`config.mk`:
```
export PLATFORM = asap7
export DESIGN_NAME = bnn_infer_ctrl
export DESIGN_NICKNAME = d
export VERILOG_FILES = /design/src/rtl/bnn_pkg.sv /design/src/rtl/bnn_wt_wr_reg.sv /design/src/rtl/bnn_infer_ctrl.sv
export SDC_FILE = /design/constraint.sdc
export NUM_CORES = 1
export LEC_CHECK = 0
export BUFFER_PORTS_ARGS = -buffer_cell BUFx3_ASAP7_75t_R
export CORE_MARGIN = 2
export CORE_UTILIZATION = 55
export CORNER = TC
export DETAILED_ROUTE_END_ITERATION = 10
export GPL_TIMING_DRIVEN = 1
export PLACE_DENSITY = 0.81
export SLEW_MARGIN = 20
export SYNTH_ARGS = -nofsm -noshare
export SYNTH_HDL_FRONTEND = slang
export SYNTH_SLANG_ARGS = --single-unit
```
`constraint.sdc`:
```
# times in ps, capacitances in fF
create_clock -name clk -period 1015 [get_ports clk]
set_input_delay 0 -clock clk [delete_from_list [all_inputs] [get_ports clk]]
set_output_delay 0 -clock clk [all_outputs]
set_load 0.5 [all_outputs]
```
`src/rtl/bnn_pkg.sv`:
```
// Shared types and constants for the binary CNN inference controller.
package bnn_pkg;

    typedef enum logic [1:0] {
        S_LOAD = 2'd0,
        S_RUN  = 2'd1,
        S_OUT  = 2'd2
    } state_t;

    localparam int IMG_W_DEF = 28;
    localparam int IMG_H_DEF = 28;
    localparam int CW_DEF    = 4;

    localparam int L_CONV1  = 0;
    localparam int L_CONV2  = 1;
    localparam int L_FC     = 2;
    localparam int L_ARGMAX = 3;

endpackage

```
`src/rtl/bnn_wt_wr_reg.sv`:
```
// Registered weight-write forwarder: decodes the destination layer into a
// one-cycle one-hot strobe and flags beats aimed at a non-existent layer.
module bnn_wt_wr_reg
    import bnn_pkg::*;
#(
    parameter int N_LAYERS = 4,
    parameter int LW       = 2,
    parameter int AW       = 11,
    parameter int WDW      = 33
) (
    input  logic                clk,
    input  logic                rst_n,
    input  logic                accept,
    input  logic [LW-1:0]       layer,
    input  logic [AW-1:0]       addr,
    input  logic [WDW-1:0]      data,
    input  logic                err_clr,
    output logic [N_LAYERS-1:0] wr_en,
    output logic [AW-1:0]       wr_addr,
    output logic [WDW-1:0]      wr_data,
    output logic                wt_err
);

    logic [N_LAYERS-1:0] dec;
    logic                bad_layer;

    // One-hot decode of the layer index; an out-of-range index decodes to zero.
    always_comb begin
        dec = '0;
        for (int i = 0; i < N_LAYERS; i++) begin
            dec[i] = (int'(layer) == i);
        end
        bad_layer = (int'(layer) >= N_LAYERS);
    end

    // Strobe lives for exactly one cycle after the accepted beat; the error is sticky.
    always_ff @(posedge clk or negedge rst_n) begin
        if (!rst_n) begin
            wr_en   <= '0;
            wr_addr <= '0;
            wr_data <= '0;
            wt_err  <= 1'b0;
        end else begin
            wr_en <= accept ? dec : '0;
            if (accept) begin
                wr_addr <= addr;
                wr_data <= data;
            end
            wt_err <= (wt_err & ~err_clr) | (accept & bad_layer);
        end
    end

endmodule

```
`src/rtl/bnn_infer_ctrl.sv`:
```
// Frame/weight ingest and layer sequencer for the binary CNN classifier:
// loads a frame row by row, starts each compute layer in turn under a
// watchdog, and presents the final class over a valid/ready port.
module bnn_infer_ctrl
    import bnn_pkg::*;
#(
    parameter int IMG_W    = IMG_W_DEF,
    parameter int IMG_H    = IMG_H_DEF,
    parameter int N_LAYERS = 4,
    parameter int LW       = 2,
    parameter int AW       = 11,
    parameter int WDW      = 33,
    parameter int CW       = CW_DEF,
    parameter int TIMEOUT  = 65535
) (
    input  logic                   clk,
    input  logic                   rst_n,
    input  logic                   row_valid,
    output logic                   row_ready,
    input  logic [IMG_W-1:0]       row_data,
    input  logic                   row_last,
    input  logic                   wt_valid,
    output logic                   wt_ready,
    input  logic [LW-1:0]          wt_layer,
    input  logic [AW-1:0]          wt_addr,
    input  logic [WDW-1:0]         wt_data,
    output logic [N_LAYERS-1:0]    wt_wr_en,
    output logic [AW-1:0]          wt_wr_addr,
    output logic [WDW-1:0]         wt_wr_data,
    output logic [IMG_H*IMG_W-1:0] img_buf,
    output logic [N_LAYERS-1:0]    layer_start,
    input  logic [N_LAYERS-1:0]    layer_done,
    input  logic [CW-1:0]          class_in,
    output logic                   class_out_valid,
    input  logic                   class_out_ready,
    output logic [CW-1:0]          class_out,
    input  logic                   abort,
    input  logic                   err_clr,
    output logic                   frame_err,
    output logic                   wt_err,
    output logic                   timeout_err,
    output logic [15:0]            frames_done
);

    localparam int RCW = (IMG_H > 1) ? $clog2(IMG_H) : 1;
    localparam int TW  = (TIMEOUT > 1) ? $clog2(TIMEOUT) : 1;
    localparam logic [RCW-1:0]      ROW_LAST = RCW'(IMG_H - 1);
    localparam logic [TW-1:0]       WD_LAST  = (TIMEOUT > 0) ? TW'(TIMEOUT - 1) : '0;
    localparam bit                  WD_EN    = (TIMEOUT > 0);
    localparam logic [N_LAYERS-1:0] FIRST_OH = N_LAYERS'(1);

    state_t              state;
    logic [RCW-1:0]      row_cnt;
    logic [LW-1:0]       idx;
    logic [TW-1:0]       wd_cnt;
    logic                load_rdy;

    logic [N_LAYERS-1:0] idx_oh;
    logic [N_LAYERS-1:0] next_oh;
    logic                row_acc;
    logic                row_end;
    logic                frame_evt;
    logic                last_layer;
    logic                done_hit;
    logic                wd_expire;

    assign row_ready = load_rdy;
    assign wt_ready  = load_rdy;

    // Decode of the current layer, accepted-row framing, done and watchdog events.
    always_comb begin
        idx_oh  = '0;
        next_oh = '0;
        for (int i = 0; i < N_LAYERS; i++) begin
            idx_oh[i]  = (int'(idx) == i);
            next_oh[i] = (int'(idx) + 1 == i);
        end
        row_acc    = row_valid & load_rdy & ~abort;
        row_end    = (row_cnt == ROW_LAST);
        frame_evt  = row_acc & (row_end ? ~row_last : row_last);
        last_layer = (int'(idx) == N_LAYERS - 1);
        // The start-pulse cycle itself never counts as completion.
        done_hit   = ~abort & (state == S_RUN) & ~(|layer_start) & (|(layer_done & idx_oh));
        wd_expire  = WD_EN & ~abort & (state == S_RUN) & ~done_hit & (wd_cnt == WD_LAST);
    end

    // Main sequencer: frame load, per-layer start/done stepping, result hold.
    always_ff @(posedge clk or negedge rst_n) begin
        if (!rst_n) begin
            state           <= S_LOAD;
            row_cnt         <= '0;
            idx             <= LW'(L_CONV1);
            wd_cnt          <= '0;
            load_rdy        <= 1'b0;
            layer_start     <= '0;
            class_out_valid <= 1'b0;
            class_out       <= '0;
            frames_done     <= '0;
            img_buf         <= '0;
        end else begin
            layer_start <= '0;
            if (abort) begin
                state           <= S_LOAD;
                row_cnt         <= '0;
                idx             <= LW'(L_CONV1);
                wd_cnt          <= '0;
                load_rdy        <= 1'b1;
                class_out_valid <= 1'b0;
            end else begin
                case (state)
                    S_LOAD: begin
                        load_rdy <= 1'b1;
                        if (row_acc) begin
                            for (int r = 0; r < IMG_H; r++) begin
                                if (int'(row_cnt) == r) begin
                                    img_buf[r*IMG_W +: IMG_W] <= row_data;
                                end
                            end
                            if (row_end && row_last) begin
                                row_cnt     <= '0;
                                state       <= S_RUN;
                                idx         <= LW'(L_CONV1);
                                wd_cnt      <= '0;
                                layer_start <= FIRST_OH;
                                load_rdy    <= 1'b0;
                            end else if (frame_evt) begin
                                row_cnt <= '0;
                            end else begin
                                row_cnt <= row_cnt + 1'b1;
                            end
                        end
                    end
                    S_RUN: begin
                        if (done_hit) begin
                            if (last_layer) begin
                                class_out       <= class_in;
                                class_out_valid <= 1'b1;
                                frames_done     <= frames_done + 16'd1;
                                state           <= S_OUT;
                            end else begin
                                idx         <= idx + 1'b1;
                                layer_start <= next_oh;
                                wd_cnt      <= '0;
                            end
                        end else if (wd_expire) begin
                            state    <= S_LOAD;
                            idx      <= LW'(L_CONV1);
                            load_rdy <= 1'b1;
                        end else begin
                            wd_cnt <= wd_cnt + 1'b1;
                        end
                    end
                    S_OUT: begin
                        if (class_out_ready) begin
                            class_out_valid <= 1'b0;
                            state           <= S_LOAD;
                            load_rdy        <= 1'b1;
                        end
                    end
                    default: begin
                        state    <= S_LOAD;
                        load_rdy <= 1'b1;
                    end
                endcase
            end
        end
    end

    // Sticky framing and watchdog errors; a new event outranks a clear.
    always_ff @(posedge clk or negedge rst_n) begin
        if (!rst_n) begin
            frame_err   <= 1'b0;
            timeout_err <= 1'b0;
        end else begin
            frame_err   <= (frame_err & ~err_clr) | frame_evt;
            timeout_err <= (timeout_err & ~err_clr) | wd_expire;
        end
    end

    bnn_wt_wr_reg #(
        .N_LAYERS (N_LAYERS),
        .LW       (LW),
        .AW       (AW),
        .WDW      (WDW)
    ) u_wt_wr (
        .clk     (clk),
        .rst_n   (rst_n),
        .accept  (wt_valid & load_rdy),
        .layer   (wt_layer),
        .addr    (wt_addr),
        .data    (wt_data),
        .err_clr (err_clr),
        .wr_en   (wt_wr_en),
        .wr_addr (wt_wr_addr),
        .wr_data (wt_wr_data),
        .wt_err  (wt_err)
    );

endmodule

```
==> impl_results.md, run 1 <==
* Status: completed
* Count of cell types in the netlist at 40
* Largest area contributor in the netlist: DFFASRHQNx1
* Routed vias/inst at 7.11
* Hold depth at 4
* R2R Path End: img_buf[80]
* M4 wire len at 3820 µm
* Tmin final at 525 ps
* Drt first pass iters at 4
* Synthesis-to-finish area growth at 29.1%
* Initial core utilization at 55.6%
* Worst Setup End Kind: register
* CP required at 1106 ps
* Mapped Area at 568 µm²
* Post-Synthesis Cells at 3943
* Total gr overflow at 0
* Worst Hold Launch: row_data[20]
* Clock sinks at 886
* CTS Hold Bufs at 444
* End of the worst hold path: img_buf[216]
* Post-detail-place hpwl at 12200 µm
* Post-place instance area at 679 µm²
* CP Cell Sequence: AND2x4 > AND5x2 > AND3x1 > AND2x2 > BUFx3 > NOR2x1 > AO21x1
* Class of the most critical hold timing path: primary input to register
* Synth top area share at 59.1%
* Routed vias at 45300
* Reg-to-reg startpoint: state[1]
* FMAX at 1.91 GHz
* Gp weighted congestion at 0.604
* Worst r2r path cells at 7
* Critical path class: register to register
* M3 WL post-DR at 9400 µm
* First-pass GRT wire length at 26800 µm
* CTS tree: built
* Post-DRT Antenna Nets at 0
* Register-to-register setup slack at 490 ps
* Seq cells post-synth at 886
* Power density over the cells at 2920 nW/µm²
* LEAKAGE at 0.656 µW
* Top post-synthesis cells by area: DFFASRHQNx1, AO21x1, NOR2x1
* Maximum vdd drop at 2290 µV
* Worst-path clk slew at 20 ps
* Pins Over Slew Limit at 0
* Count of final hold-check violations at 0
* CP peak stage delay at 113 ps
* Skew final at 11.4 ps
* Gr usage total at 16.9%
* # nets final at 6133
* Chip height at 36.1 µm
* Worst-margin pin slew at 283 ps
* Final Setup Violations at 0
* PortBufs at 951
* Crit path max-delay cell type: AND3x1
* DIE WIDTH at 36.1 µm
* Row count at 118
* Synth warn at 1
* Share of layout cells above drive strength 1 at 27.1%
* CTS Buf Count at 47
* Htree depth at 2
* Worst-Skew Late Latency at 105 ps
* # IOs at 952
* Avg Cell Area, Syn at 0.144 µm²
* Share of the yosys chip area belonging to registers at 59.1%
* Arrival time worst endpoint at 616 ps
* Ant diodes at 0
* DRT Wirelength at 19200 µm
* Largest net degree at the start of global routing at 110
* Postcts setup bufs at 0
* Clk buf depth at 3
* FILL cells at 4487
* Vias in the first global route at 39500
* DRC Markers at 0
* Final period utilization at 51.7%
* Crit path launch type: register
* RSZ-0062 raised after global routing: false
* CP Max Fanout at 42
* Total core area at 1020 µm²
* Fin area at 734 µm²
* Die area at 1310 µm²
* Setup_tns at 0 ps
* Initial DRC Count at 1816
* Max-Slew Margin vs Limit at 11.5%
* M2 Wirelength at 4790 µm
* Clock Tree Root: BUFx8
* Avg WL per Cell at 3.01 µm
* Total of max-cap violations at 0
## synthesized netlist by cell type, drive strengths merged
master       n
INV        897
DFFASRHQN  886
AO21       834
NOR2       785
BUF        274
AND2        62
AND3        54
OR3         26
OA21        19
NAND2       17
OR4         16
XNOR2       16
OAI21        8
OA211        7
OR5          7
OR2          6
AND4         4
AO31         4
NOR3         4
AND5         3
AO221        3
AOI21        3
AO32         2
NAND3        2
AOI211       1
OA22         1
OA31         1
TIEHI        1
## stage by stage
| stage | hold WS [ps] | util, % | setup WS (ps) | power (µW) | cells |
|---|---|---|---|---|---|
| after CTS | 0.651 | 71.6 | 503 | 2130 | 6369 |
| after global placement | 18.7 | 66.4 | 520 | 1360 | 5838 |
| after global routing | 0.839 | 71.8 | 473 | 2180 | 6376 |
| after floorplan | -21.2 | - | 684 | 1210 | 4828 |
| final | 9.06 | 71.8 | 490 | 2140 | 6376 |
| after detailed placement | 14.0 | 66.5 | 512 | 1370 | 5839 |
## logic make-up (layout without fill, tap and decap cells)
group	after synthesis	count (layout)	synth area share (%)
AOI/OAI and AO/OA	883	883	13.9
buffers and inverters	1171	2423	11.1
DFF	886	886	59.1
xor gates and xnor gates	16	16	0.457
and+or+nand+nor	986	986	15.4
other	1	886	0.00769
## cell type report
| cell class | count | area, µm² | share of cell area, % |
|---|---|---|---|
| sequential | 886 | 336 | 45.8 |
| multi-input combinational | 1885 | 169 | 23.1 |
| timing repair buffer | 1440 | 122 | 16.6 |
| inverter | 897 | 39.4 | 5.36 |
| tie | 886 | 38.8 | 5.28 |
| clock buffer | 72 | 18.5 | 2.52 |
| tap | 296 | 8.63 | 1.18 |
| clock inverter | 14 | 1.69 | 0.230 |
## metal layers
metal,vias to the layer above,global-route usage (%),share of wire (%)
M5,16,5.73,6.2
M3,5203,34.9,49
M4,933,8.63,20
M2,24100,34.3,25
M6,0,0,0.042
M1,15100,-,-
M7,-,0,0
## how the worst max path moves through the flow
stage	endpoint	cells past startpoint	start
after global routing	img_buf[74]	7	state[1]
after global placement	img_buf[72]	7	state[1]
after detailed placement	img_buf[61]	7	state[1]
after floorplan	wd_cnt[11]	7	row_cnt[2]
after CTS	img_buf[76]	7	state[1]
final	img_buf[80]	7	state[1]
## layout by cell type, fill, tap and decap left out, types with 3 or more instances in the layout
cell type    count
AND2x2          61
AND3x1          52
AND4x1           4
AO21x1         833
AO221x1          3
AO31x2           4
AOI21x1          3
BUFx10           7
BUFx16f         48
BUFx2          451
BUFx24           3
BUFx3          982
BUFx6f           5
BUFx8           15
DFFASRHQNx1    886
INVx1          891
INVx2            5
INVx3            6
INVx4            6
NAND2x1         17
NOR2x1         785
NOR3x1           4
OA211x2          7
OA21x2          19
OAI21x1          8
OR2x2            6
OR3x1           26
OR4x1           16
OR5x1            7
TIEHIx1        886
XNOR2x2         14
## power breakdown
group / leakage [µW] / switching [µW] / internal, µW
sequential: 0.174 / 52.1 / 945
clock: 0.0300 / 367 / 386
combinational: 0.453 / 209 / 185
total: 0.656 / 628 / 1520
## sequential cells by signal, indices dropped and copies added (netlist names), 2 cells and up
name and cells:
u_wt_wr.wr_data 33, img_buf 784, state 2, u_wt_wr.wr_en 4, wd_cnt 16, row_cnt 5
idx 2, layer_start 4, class_out 4, frames_done 16, u_wt_wr.wr_addr 11
## critical path, delay by kind of cell (launching register included)
| kind | cells | cell delay [ps] |
|---|---|---|
| buffers and inverters | 1 | 72 |
| DFF | 1 | 90 |
| and+or+nand+nor | 5 | 293 |
| AOI/OAI and AO/OA | 1 | 26 |
(Power assumes the default switching activity.)
==> run 2, diff against run 1 <==
Clock period 1015 ps to 530 ps, I/O delays scaled along.
==> impl_results.md, run 2 (same netlist as run 1, synthesis figures left out) <==
* # IOs at 952 (unchanged)
* Family with the most delay on the worst path: simple AND/OR/NAND/NOR gates (unchanged)
* Clk buf depth at 3 (unchanged)
* Setup_tns at 0 ps (unchanged)
* Final core occ at 72.0% (was 71.8%)
* Chip height at 36.1 µm (unchanged)
* Total of max-cap violations at 0 (unchanged)
* Count of final hold-check violations at 0 (unchanged)
* Synthesis-to-finish area growth at 29.5% (was 29.1%)
* Critical path class: register to register (unchanged)
* Total gr overflow at 0 (unchanged)
* Max-Slew Margin vs Limit at 15.5% (was 11.5%)
* Skew final at 14.5 ps (was 11.4 ps)
* Worst-path clk slew at 23 ps (was 20 ps)
* Vias in the first global route at 39600 (was 39500)
* FMAX at 2.23 GHz (was 1.91 GHz)
* Seq pwr share at 46.6% (was 46.5%)
* Total core area at 1020 µm² (unchanged)
* Avg WL per Cell at 3.04 µm (was 3.01 µm)
* Busiest grt layer: M3 (unchanged)
* Biggest regs: img_buf: 784 flops, u_wt_wr.wr_data: 33 flops (unchanged)
* Crit path max-delay cell type: DFFASRHQNx1 (was AND3x1)
* CP Cell Sequence: NAND2x1 > OR5x1 > NOR3x1 > AND3x1 > BUFx6f > NOR2x1 > AO21x1 (was AND2x4 > AND5x2 > AND3x1 > AND2x2 > BUFx3 > NOR2x1 > AO21x1)
* Class of the most critical hold timing path: primary input to register (unchanged)
* CP peak stage delay at 94 ps (was 113 ps)
* Clock Tree Root: BUFx8 (unchanged)
* CTS Hold Bufs at 459 (was 444)
* Final Setup Violations at 0 (unchanged)
* Row count at 118 (unchanged)
* CP Max Fanout at 48 (was 42)
* Share of layout cells above drive strength 1 at 27.4% (was 27.1%)
* Post-detail-place hpwl at 12400 µm (was 12200 µm)
* Clock power frac at 35.1% (about the same)
* Pins Over Slew Limit at 0 (unchanged)
* Postcts setup bufs at 0 (unchanged)
* Commonest non-fill, non-tap cell in the layout: BUFx3 (unchanged)
* Status: completed (unchanged)
* Worst-Skew Late Latency at 109 ps (was 105 ps)
* Worst-margin pin slew at 270 ps (was 283 ps)
* Cell depth of the worst setup path at 7 (unchanged)
* Tmin final at 448 ps (was 525 ps)
* Switching power at 1200 µW (was 628 µW)
* Routed vias/inst at 7.11 (about the same)
* Max reg flops at 784 (unchanged)
* Worst Path Buf+Inv at 1 (unchanged)
* First-pass GRT wire length at 27100 µm (was 26800 µm)
* Maximum vdd drop at 5330 µV (was 2290 µV)
* Final period utilization at 84.5% (was 51.7%)
* Drt first pass iters at 4 (unchanged)
* Largest net degree at the start of global routing at 154 (was 110)
* DRC Markers at 0 (unchanged)
* Crit path launch type: register (unchanged)
* M4 Track Usage GR at 8.93% (was 8.63%)
* Reg with most FFs: img_buf (unchanged)
* PortBufs at 951 (unchanged)
* Gr usage total at 17.1% (was 16.9%)
* RSZ-0062 raised after global routing: false (unchanged)
* Post-DRT Antenna Nets at 0 (unchanged)
* Worst r2r path cells at 7 (unchanged)
* M2 GRT Util at 34.1% (was 34.3%)
* Combinational fraction of design power at 18.3% (was 18.4%)
* Internal at 2890 µW (was 1520 µW)
* Gp weighted congestion at 0.592 (was 0.604)
* CTS tree: built (unchanged)
* Switching Fraction at 29.3% (about the same)
* DRT Wirelength at 19400 µm (was 19200 µm)
* CP required at 622 ps (was 1106 ps)
* Power density over the cells at 5560 nW/µm² (was 2920 nW/µm²)
* Htree depth at 2 (unchanged)
* Initial core utilization at 55.6% (unchanged)
* DIE WIDTH at 36.1 µm (unchanged)
* Ant diodes at 0 (unchanged)
* Die area at 1310 µm² (unchanged)
* Routed vias at 45400 (was 45300)
* LEAKAGE at 0.660 µW (was 0.656 µW)
* Clock sinks at 886 (unchanged)
* Grt M3 use at 36.1% (was 34.9%)
* Arrival time worst endpoint at 540 ps (was 616 ps)
* CTS Buf Count at 47 (unchanged)
* Worst Setup End Kind: register (unchanged)
* # nets final at 6155 (was 6133)
* Initial DRC Count at 1850 (was 1816)
* Hold depth at 4 (unchanged)
* Most frequent cells in the layout: BUFx3, INVx1, DFFASRHQNx1, TIEHIx1, AO21x1 (unchanged)
## run 2: cell types whose count changed in the layout (fill, tap and decap cells not counted), moves of 3 or more
cell / change
BUFx6f: +23
BUFx10: +5
INVx4: +3
BUFx3: -18
BUFx2: +12
BUFx16f: -3
## run 2: area by class of cell
cell class              instances  area [µm²]
flip-flops and latches        886         336
fillers                      4601         286
multi-input cells            1885         169
repair buffers               1462         125
inverters                     897        39.4
tie cells                     886        38.8
clock buffers                  67        18.0
well taps                     296        8.63
clock inverters                17        1.63
## run 2: power groups by stage
| stage | sequential (µW) | combinational [µW] | clock (µW) |
|---|---|---|---|
| 2_1_floorplan | 1930 | 381 | 0 |
| 3_3_place_gp | 1940 | 645 | 0 |
| 3_5_place_dp | 1940 | 653 | 0 |
| 4_1_cts | 1900 | 725 | 1420 |
| 5_1_grt | 1910 | 779 | 1480 |
| 6_report | 1910 | 750 | 1440 |
## run 2: worst paths after layout
| path | start | to | slack (ps) |
|---|---|---|---|
| worst min register to register | wd_cnt[12] | wd_cnt[12] | 61 |
| max in group asynchronous | rst_n | img_buf[512] | 294 |
| worst min-delay path | row_data[22] | img_buf[190] | 5 |
| min in group asynchronous | rst_n | img_buf[560] | 19 |
| worst max-delay path | state[1] | img_buf[568] | 82 |
| worst max register to register | state[1] | img_buf[568] | 82 |
## run 2: worst reg2reg max path: stages (launching register included)
cell and delay [ps]:
DFFASRHQNx1 94, NAND2x1 24, OR5x1 67, NOR3x1 25, AND3x1 64, BUFx6f 40
NOR2x1 88, AO21x1 29
## run 2: per-stage QoR
stage	worst slack, ps	total power [µW]	hold WS (ps)	cell area [µm²]	instances
detailed placement	122	2600	17.8	682	5848
global route	84.3	4170	1.94	736	6396
floorplan	199	2310	-21.2	607	4828
CTS	112	4050	0.643	735	6391
global placement	125	2590	18.8	682	5848
finish	82.1	4090	5.01	736	6396
## run 2: metal layers
layer	part of all wire (%)	routed length, µm
M6	0.057	11
M7	0.088	17
M3	49	9590
M5	6.0	1160
M2	25	4820
M4	20	3820
